[src/rtl/decoder_rr_arbiter.sv]
// Round-robin owner arbiter for a shared 3-to-8 decoder select path.
// Holds one-hot grant until release or hold timeout, then one dead cycle.
module decoder_rr_arbiter #(
  parameter int unsigned MAX_HOLD = 15,
  parameter int unsigned CNT_W    = 4
) (
  input  logic       clk,
  input  logic       rst,
  input  logic       en,
  input  logic [7:0] req,
  output logic [7:0] gnt,
  output logic [2:0] gnt_idx,
  output logic       gnt_valid,
  output logic       timeout,
  output logic       busy
);

  localparam logic [1:0] S_IDLE    = 2'd0;
  localparam logic [1:0] S_GRANT   = 2'd1;
  localparam logic [1:0] S_RELEASE = 2'd2;

  localparam logic [CNT_W-1:0] HOLD_LAST =
    CNT_W'(MAX_HOLD == 0 ? 0 : MAX_HOLD - 1);
  localparam logic [CNT_W-1:0] HOLD_SAT = '1;

  logic [1:0]       state_q, state_d;
  logic [2:0]       ptr_q, ptr_d;
  logic [CNT_W-1:0] hold_cnt_q, hold_cnt_d;
  logic [2:0]       gnt_idx_q, gnt_idx_d;
  logic             gnt_valid_q, gnt_valid_d;
  logic             timeout_q, timeout_d;

  logic [2:0] win_idx;
  logic [2:0] cand;
  logic       win_found;
  logic       owner_req;
  logic       hold_done;

  // Rotating priority search starting at ptr, wrapping mod 8
  always_comb begin
    win_idx   = 3'd0;
    win_found = 1'b0;
    cand      = ptr_q;
    for (int k = 0; k < 8; k++) begin
      cand = ptr_q + 3'(k);
      if (!win_found && req[cand]) begin
        win_idx   = cand;
        win_found = 1'b1;
      end
    end
  end

  assign owner_req = req[gnt_idx_q];
  assign hold_done = (MAX_HOLD != 0) && (hold_cnt_q == HOLD_LAST);

  // Next-state and ownership bookkeeping
  always_comb begin
    state_d     = state_q;
    ptr_d       = ptr_q;
    hold_cnt_d  = hold_cnt_q;
    gnt_idx_d   = gnt_idx_q;
    gnt_valid_d = gnt_valid_q;
    timeout_d   = 1'b0;
    unique case (state_q)
      S_IDLE: begin
        if (en && win_found) begin
          gnt_idx_d   = win_idx;
          gnt_valid_d = 1'b1;
          hold_cnt_d  = '0;
          state_d     = S_GRANT;
        end
      end
      S_GRANT: begin
        if (!owner_req || hold_done) begin
          gnt_valid_d = 1'b0;
          ptr_d       = gnt_idx_q + 3'd1;
          state_d     = S_RELEASE;
          timeout_d   = owner_req;
        end else if (hold_cnt_q != HOLD_SAT) begin
          hold_cnt_d = hold_cnt_q + CNT_W'(1);
        end
      end
      S_RELEASE: begin
        state_d = S_IDLE;
      end
      default: begin
        state_d     = S_IDLE;
        gnt_valid_d = 1'b0;
      end
    endcase
  end

  // State registers with synchronous reset
  always_ff @(posedge clk) begin
    if (rst) begin
      state_q     <= S_IDLE;
      ptr_q       <= 3'd0;
      hold_cnt_q  <= '0;
      gnt_idx_q   <= 3'd0;
      gnt_valid_q <= 1'b0;
      timeout_q   <= 1'b0;
    end else begin
      state_q     <= state_d;
      ptr_q       <= ptr_d;
      hold_cnt_q  <= hold_cnt_d;
      gnt_idx_q   <= gnt_idx_d;
      gnt_valid_q <= gnt_valid_d;
      timeout_q   <= timeout_d;
    end
  end

  assign gnt       = gnt_valid_q ? (8'd1 << gnt_idx_q) : 8'h00;
  assign gnt_idx   = gnt_idx_q;
  assign gnt_valid = gnt_valid_q;
  assign timeout   = timeout_q;
  assign busy      = (state_q != S_IDLE);

endmodule

[config.mk]
export PLATFORM = asap7
export DESIGN_NAME = decoder_rr_arbiter
export DESIGN_NICKNAME = d
export VERILOG_FILES = /design/src/rtl/decoder_rr_arbiter.sv
export SDC_FILE = /design/constraint.sdc
export NUM_CORES = 1
export LEC_CHECK = 0
export BUFFER_PORTS_ARGS = -buffer_cell BUFx2_ASAP7_75t_R
export CAP_MARGIN = 20
export CORE_ASPECT_RATIO = 1.5
export CORE_MARGIN = 1
export CORE_UTILIZATION = 45
export CORNER = TC
export DETAILED_ROUTE_END_ITERATION = 16
export GPL_TIMING_DRIVEN = 0
export PLACE_DENSITY = 0.65
export SYNTH_ARGS = -nofsm -noshare
export SYNTH_HDL_FRONTEND = slang
export SYNTH_SLANG_ARGS = --single-unit
[constraint.sdc]
# times in ps, capacitances in fF
create_clock -name clk -period 500 [get_ports clk]
set_input_delay 50 -clock clk [delete_from_list [all_inputs] [get_ports clk]]
set_output_delay 50 -clock clk [all_outputs]
set_load 5 [all_outputs]
# ---- Word level (Yosys, flattened, before mapping)
# Cells that the tools add are included.
dict set report word_totals {
  out_inout_bits 14
  regBits 14
  wordCells 107
  input_bits 11
}
dict set report classes {
  n_reduce_logical 26
  n_bitwise 3
  n_mux 45
  shift 1
  addsub 9
  n_lt_le_gt_ge 9
  eq_ne 8
}
# operator n
set op_table {}
lappend op_table {{$lt A3 B4 Y1 const B} 9}
lappend op_table {{$bmux W1 S3} 9}
lappend op_table {{$mux W3} 8}
lappend op_table {{$mux W1} 19}
lappend op_table {{$add A3 B3 Y3 const B} 4}
lappend op_table {{$mux W4} 3}
lappend op_table {{$logic_and A1 B1 Y1} 8}
lappend op_table {{$logic_not A1 Y1} 8}
lappend op_table {{$mux W8} 1}
lappend op_table {{$ne A2 B2 Y1 const B} 4}
lappend op_table {{$pmux W4 S2} 1}
lappend op_table {{$shl A1 B3 Y8 const A} 1}
lappend op_table {{$add A3 B1 Y3 const B} 2}
lappend op_table {{$add A3 B2 Y3 const B} 2}
lappend op_table {{$reduce_and A2 Y1} 3}
lappend op_table {{$add A4 B1 Y4 const B} 1}
lappend op_table {{$eq A4 B4 Y1 const B} 1}
lappend op_table {{$mux W2} 2}
lappend op_table {{$ne A4 B4 Y1 const B} 1}
lappend op_table {{$pmux W2 S2} 1}
lappend op_table {{$reduce_and A4 Y1} 1}
lappend op_table {{$reduce_bool A2 Y1} 2}
lappend op_table {{$not A1 Y1} 3}
lappend op_table {{$pmux W1 S3} 1}
lappend op_table {{6 further kinds} 6}

# ---- Depth between registers and ports, before layout
# Gate-level depths: netlist of the first run.
dict set report logic_depth {
  word_depth 27
  ltp_mapped 11
  depth_no_buf 8
}

# ---- Least setup slack after synthesis of the first run
# Ideal clock, no wire load.
dict set report synth_path {
  path_kind {register to register}
  startpoint {register ptr_q[0]}
  endpoint {register gnt_idx_q[2], in the netlist gnt_idx[2]}
  path_buffers 2
  synth_period_minus_slack_ps 334.3
  path_stages_with_launch 10
  t_arrival_ps 314.2
  path_slack_ps 165.7
  setup_ps 20.1
  t_required_ps 479.9
  cell_sequence {DFFHQNx1 > BUFx2 > OA211x2 > OR3x1 > AND5x1 > AND4x1 > AO21x1 > BUFx6f > NAND2x1 > OA211x2}
}
dict set report synth_via {
  elab_chain_cells 26
  word_cells_on_any_way 55
  classes_between {add/sub: 7; mux: 32; reduce/logical: 16}
}
# item line
set synth_rtl {}
lappend synth_rtl {{from (decl)} 27} ;# logic [2:0] ptr_q, ptr_d;
lappend synth_rtl {{from (signal assigned)} 104} ;# ptr_q <= ptr_d;
lappend synth_rtl {{branches (longest 26 deep; another with $add A3 B1 Y3)} --}
lappend synth_rtl {{to (signal assigned)} 106} ;# gnt_idx_q <= gnt_idx_d;
lappend synth_rtl {{to (decl)} 29} ;# logic [2:0] gnt_idx_q, gnt_idx_d;
# Parallel ways; which one is timed is not known. The select of a mux whose other input is x is not followed.
# A chain may end at the register's enable or synchronous reset.

# ---- Final worst setup path of the first run
dict set report layout_path {
  startpoint {register ptr_q[0]}
  endpoint {register gnt_idx_q[0], in the netlist gnt_idx[0]}
}
# Same word-level chain as after synthesis.

==> results of run 1 <==
==> routing by layer <==
layer / wire (µm) / share of wire
M7: 0 / 0
M6: 0 / 0
M4: 21 / 0.042
M5: 18 / 0.036
M3: 304 / 0.60
M2: 160 / 0.32
==> power by group through the flow <==
stage,Combinational (µW),Clock [µW],Sequential (µW)
finish,146,20.5,43.0
floorplan,128,0,43.9
global route,152,22.2,43.3
CTS,146,20.9,43.0
detailed placement,146,0,44.3
global placement,145,0,44.5
==> cell families after synthesis <==
family / after synthesis / share of synthesized area
and+or+nand+nor: 96 / 0.369
AOI/OAI and AO/OA: 56 / 0.282
buffers and inverters: 39 / 0.107
DFF: 14 / 0.174
xor gates and xnor gates: 10 / 0.0683
==> per-stage QoR <==
step	power [µW]	hold WS, ps	std cells
floorplan	172	74.6	215
global placement	190	78.1	303
detailed placement	190	78.5	303
CTS	210	47.1	307
global route	218	47.0	307
finish	209	47.6	307
==> synthesized netlist by cell type (all sizes together) <==
| cell type | n |
|---|---|
| OAI21 | 6 |
| AOI21 | 2 |
| INV | 27 |
| OR3 | 18 |
| AND3 | 13 |
| AND5 | 2 |
| AND4 | 5 |
| OAI22 | 1 |
| NOR2 | 16 |
| AOI221 | 1 |
| XOR2 | 3 |
| OA211 | 24 |
| AO221 | 2 |
| OR4 | 4 |
| AND2 | 6 |
| OA21 | 7 |
| OR2 | 3 |
| AO32 | 3 |
| NAND2 | 29 |
| AO31 | 1 |
| AOI211 | 1 |
| XNOR2 | 7 |
| DFFHQN | 14 |
| AOI22 | 1 |
| BUF | 12 |
| AO21 | 7 |
==> final cells by class <==
type	count	area [µm²]	area share
inverters	27	1.20	0.0436
repair buffers	24	1.75	0.0638
plain buffers	12	1.31	0.0478
well taps	64	1.87	0.0680
clock buffers	4	0.335	0.0122
multi-input cells	162	16.9	0.616
flip-flops and latches	14	4.08	0.149
==> worst max-delay path by stage <==
stage	start	endpoint	slack, ps
6_report	ptr_q[0]$_SDFFE_PP0P_	gnt_idx[0]$_SDFFE_PP0P_	125
5_1_grt	ptr_q[0]$_SDFFE_PP0P_	gnt_idx[1]$_SDFFE_PP0P_	116
4_1_cts	ptr_q[0]$_SDFFE_PP0P_	gnt_idx[0]$_SDFFE_PP0P_	128
3_5_place_dp	ptr_q[0]$_SDFFE_PP0P_	gnt_idx[1]$_SDFFE_PP0P_	134
3_3_place_gp	ptr_q[0]$_SDFFE_PP0P_	gnt_idx[1]$_SDFFE_PP0P_	131
2_1_floorplan	ptr_q[0]$_SDFFE_PP0P_	gnt_idx[2]$_SDFFE_PP0P_	166
==> registers in the layout (all words and copies together), names as in the netlist <==
register and cells:
hold_cnt_q 4, gnt_idx 3, ptr_q 3, state_q 2, gnt_valid 1, timeout 1
==> worst min-delay path: stages <==
cell    delay, ps
BUFx2          14
INVx1          14
AO32x1         28
==> flow_summary.yaml, run 1 <==
hold_path:
  hold_depth: 3
  min_from: "rst"
  holdCritPathClass: "input port to flop"
  hold_end: "hold_cnt_q[1]$_SDFFE_PP0P_"
drt:
  drtAntennaViolNets: 0
  routed-via-count: 1946
  drt_wl_total_um: 505
  route.detailed.drc: 0
  firstDrtPassIters: 3
  drt-initial-drc-count: 57
  vias_per_cell: 6.34
  routedWlPerCell_um: 1.64
critical_path:
  slowest_stage: "DFFHQNx1"
  crit_arrival_ps: 413
  path_depth: 9
  endpoint_kind: "flop"
  slowest_delay_ps: 74
  path_delay_family: "simple AND/OR/NAND/NOR gates"
  cp.required_ps: 538
  cp_max_fo: 9
  critPathLaunchType: "flop"
  timing.rr.start: "ptr_q[0]$_SDFFE_PP0P_"
  critical_path_buf_inv_count: 2
  reg2reg_depth: 9
  critPathKind: "flop to flop"
  r2r_end: "gnt_idx[0]$_SDFFE_PP0P_"
  crit_chain: "INVx1 > OA211x2 > OR3x1 > AND4x2 > AND4x1 > AO21x1 > BUFx6f > NOR2x1 > AO32x1"
  r2r_slack_ps: 125
yosys:
  syn_nets: 226
  yosysTopAreaCell: "DFFHQNx1"
  syn_area_per_cell_um2: 0.109
  synth_top_area_share: 0.174
  yosysUniqueCellTypes: 36
  ys_ff_latch: 14
  synth_cells: 215
  synth_area_um2: 23.5
  ys_warn_count: 1
  ys_seq_area_frac: 0.174
  synthTopCellsByArea: "DFFHQNx1, OA211x2, NAND2x1"
floorplanning:
  coreArea_um2: 50.4
  dieArea_um2: 85.7
  ios: 25
  rows: 32
  fp.dieH_um: 10.8
  die_w_um: 7.90
  start_util: 0.466
clocking:
  clock_sinks: 14
  clockBufferDepth: 2
  clk_latency_ps: 43
  cts-resized-gates: 0
  ctsRootBufferMaster: "BUFx2"
  cts_hold_buffers: 0
  cts_htree_levels: 1
  numCtsBuffers: 3
  clk_pin_slew_worst_paths_ps: 26
  cts_setup_buffers: 0
  cts_tree: "built"
power_and_ir_drop:
  p_leak_uw: 0.0235
  internal_power_uw: 118
  netSwitchingPower_uw: 91.7
  swShare: 0.438
  powerDensity_nw_per_um2: 7630
  ir_drop_v: 0.00289
  clkPwrFrac: 0.098
  combPwrFrac: 0.697
  seqPwrFrac: 0.205
global_route:
  grt_use_m4: 0.0115
  grt_overflow: 0
  m2_usage: 0.135
  top_usage_layer: "M3"
  grt_use_total: 0.0745
  grt_max_degree: 11
  grt_pass1_vias: 1856
  grt_pass1_wl_um: 808
  grt_util_m3: 0.179
timing:
  min_period_ps: 375
  maxSlewViolCount: 0
  hold_viol_final: 0
  finalClockSkew_ps: 3.69
  final-setup-viol-count: 0
  fin_crit_sh: 0.749
  max_freq_ghz: 2.67
  setup_tns_ps: 0
  maxSlewHeadroom: 0.799
  worst_pin_slew_ps: 64.2
  rsz0062_at_grt: "false"
  setup_ws_ps: 125
layout:
  final_common_cell: "BUFx2"
  final_cell_mix: "BUFx2, NAND2x1, INVx1"
  fill_cells: 314
  layout.nets: 255
  antenna_cells: 0
  drive_gt1_frac: 0.395
  final_area_um2: 27.4
  area_growth_pct: 16.8
  final_util: 0.545
placed_design:
  dp_slack_ps: 134
  port_buffers: 24
  placedInstanceArea_um2: 27.1
  gp_congestion: 0.512
  post-dp-hpwl_um: 423
flow_run:
  drv_cap: 0
run_status:
  status: "complete, no violations"
Power figures use the tool's default switching activity.
==> run 2, diff against run 1 <==
Settings changed: ABC_AREA set to 1, PLACE_DENSITY 0.65 to 0.64.
Clock period 500 ps to 350 ps, I/O delays scaled along.
==> run 2 against run 1 <==
  * The run now ends with negative setup slack unresolved
  * Synthesized cell count grew 4.2%
  * Largest power group unchanged
  * Cell count grew 9.8%
  * Highest routed layer unchanged
  * Critical endpoint is now hold_cnt_q[1]$_SDFFE_PP0P_
  * Clock power rose by 48%
  * Largest cell class unchanged
  * Non-clock buffer count increased by 14
  * Sequential power is 47% higher
  * Combinational power up 97%
  * Design area up 11%
==> flow_summary.yaml, run 2 <==
yosys:
  synthTopCellsByArea: "DFFHQNx1, AOI21x1, OAI21x1"
  synth_area_um2: 24.3
  synth_top_area_share: 0.168
  ys_seq_area_frac: 0.168
  yosysUniqueCellTypes: 27
  yosys-top-cells-count: "INVx1, NAND2x1, AOI21x1"
  ys_warn_count: 1
  async_flop_share: 0
  syn_nets: 235
  yosysMostFrequentCell: "INVx1"
  yosysTopAreaCell: "DFFHQNx1"
  ys_ff_latch: 14
  dominantRegCellSynth: "DFFHQNx1"
  syn_area_per_cell_um2: 0.108
  synth_cells: 224
run_status:
  status: "finished, violations left"
  violations: "negative setup slack"
clocking:
  cts_htree_levels: 1
  clk_latency_ps: 44
  ctsRootBufferMaster: "BUFx2"
  clk_pin_slew_worst_paths_ps: 27
  cts_tree: "built"
  numCtsBuffers: 3
  cts_hold_buffers: 0
  clockBufferDepth: 2
  clock_sinks: 14
layout:
  fill_cells: 343
  layout.nets: 283
  final_cell_mix: "BUFx2, INVx1, AOI21x1"
  area_growth_pct: 25.4
  largest_reg_flops: 4
  drive_gt1_frac: 0.391
  final_common_cell: "BUFx2"
  antenna_cells: 0
  final_area_um2: 30.4
  regMostFlops: "hold_cnt_q"
floorplanning:
  start_util: 0.459
  coreArea_um2: 52.9
  dieArea_um2: 87.9
  rows: 33
  die_w_um: 8.00
  fp.dieH_um: 11.0
  ios: 25
drt:
  drt-initial-drc-count: 14
  firstDrtPassIters: 2
  route.detailed.drc: 0
  drtAntennaViolNets: 0
  drt_wl_total_um: 521
  routed-via-count: 2003
  routedWlPerCell_um: 1.55
  vias_per_cell: 5.94
critical_path:
  r2r_slack_ps: -10
  critPathKind: "flop to flop"
  endpoint_kind: "flop"
  critPathLaunchType: "flop"
  slowest_stage: "DFFHQNx2"
  cp_max_fo: 7
  crit_arrival_ps: 390
  crit_chain: "BUFx12f > XNOR2x2 > OAI21x1 > AO21x1 > NAND2x2 > INVx1 > NAND3x1 > OAI21x1 > AOI21x1 > NAND2x1 > AOI21x1"
  slowest_delay_ps: 74
  cp.required_ps: 380
timing:
  fin_crit_sh: 1.03
  worst_pin_slew_ps: 68.6
  finalClockSkew_ps: 2.92
  maxSlewHeadroom: 0.786
  rsz0062_at_grt: "true"
  setup_ws_ps: -10.0
  hold-worst-slack_ps: 15.3
  hold_viol_final: 0
  min_period_ps: 360
  max_freq_ghz: 2.78
  maxSlewViolCount: 0
  final-setup-viol-count: 4
  setup_tns_ps: -29.4
power_and_ir_drop:
  powerDensity_nw_per_um2: 12500
  internal_power_uw: 191
  seqPwrFrac: 0.166
  ir_drop_v: 0.00195
  combPwrFrac: 0.754
  netSwitchingPower_uw: 189
  p_leak_uw: 0.0275
  clkPwrFrac: 0.080
  p_total_uw: 380
  swShare: 0.498
global_route:
  grt_pass1_vias: 1967
  grt_max_degree: 11
  top_usage_layer: "M3"
  grt_use_m4: 0.0115
  grt_use_total: 0.0737
  grt_util_m3: 0.187
  m2_usage: 0.130
  grt_pass1_wl_um: 841
  grt_overflow: 0
hold_path:
  holdCritPathClass: "input port to flop"
placed_design:
  port_buffers: 23
  dp_slack_ps: -45.9
  placedInstanceArea_um2: 27.9
  gp_congestion: 0.531
  post-dp-hpwl_um: 431
flow_run:
  drv_cap: 0
run 2: final timing paths:
kind,start,endpoint,cells past startpoint
setup reg to reg,ptr_q[1]$_SDFFE_PP0P_,hold_cnt_q[1]$_SDFFE_PP0P_,11
setup / recovery,ptr_q[1]$_SDFFE_PP0P_,hold_cnt_q[1]$_SDFFE_PP0P_,11
hold reg to reg,hold_cnt_q[2]$_SDFFE_PP0P_,hold_cnt_q[2]$_SDFFE_PP0P_,3
hold / removal,rst,hold_cnt_q[3]$_SDFFE_PP0P_,2
run 2: power groups by stage:
stage,combinational (µW),clock [µW],sequential (µW)
after floorplan,221,0,64.5
after global placement,250,0,65.4
after global routing,300,32.1,63.4
after detailed placement,251,0,65.5
after CTS,274,30.4,63.2
final,287,30.4,63.2
run 2: cell type report:
type	instances	area [µm²]	area share
Multi-Input combinational cell	172	18.3	0.602
Sequential cell	14	4.10	0.135
Timing Repair Buffer	43	3.48	0.114
Tap cell	66	1.92	0.0632
Inverter	31	1.43	0.0469
Buffer	7	0.831	0.0273
Clock buffer	4	0.335	0.0110
run 2: timing repair:
item,CTS,global route
endpoints found under the setup margin,9,9
hold endpoints to repair,0,0
cloned,0,0
setup buffers,15,5
pin swaps,14,16
gates resized for setup,2,7
run 2: logic make-up (layout without fill, tap and decap cells):
| kind of cell | Yosys count | after routing | share of synthesized area |
|---|---|---|---|
| simple gates | 89 | 89 | 0.349 |
| compound gates | 77 | 77 | 0.352 |
| buf+inv | 38 | 85 | 0.0913 |
| flops | 14 | 14 | 0.168 |
| xor+xnor | 6 | 6 | 0.0396 |
run 2: worst max-delay path: cells and delay by family, from the launching register on:
kind	cells	cell delay [ps]
buffers and inverters	2	44
XOR/XNOR	1	40
AO/OA/AOI/OAI	5	120
flip-flops	1	74
AND/OR/NAND/NOR	3	64
run 2: metal layers:
layer	wire (µm)	up-vias
M3	306	54
M2	180	1094
M5	16	0
M4	18	19
M6	0	0
M1	-	836
M7	0	-
run 2: through the flow:
stage	std cells	utilization
after floorplan	224	-
after global placement	313	0.527
after detailed placement	313	0.527
after CTS	332	0.559
after global routing	337	0.575
final	337	0.575
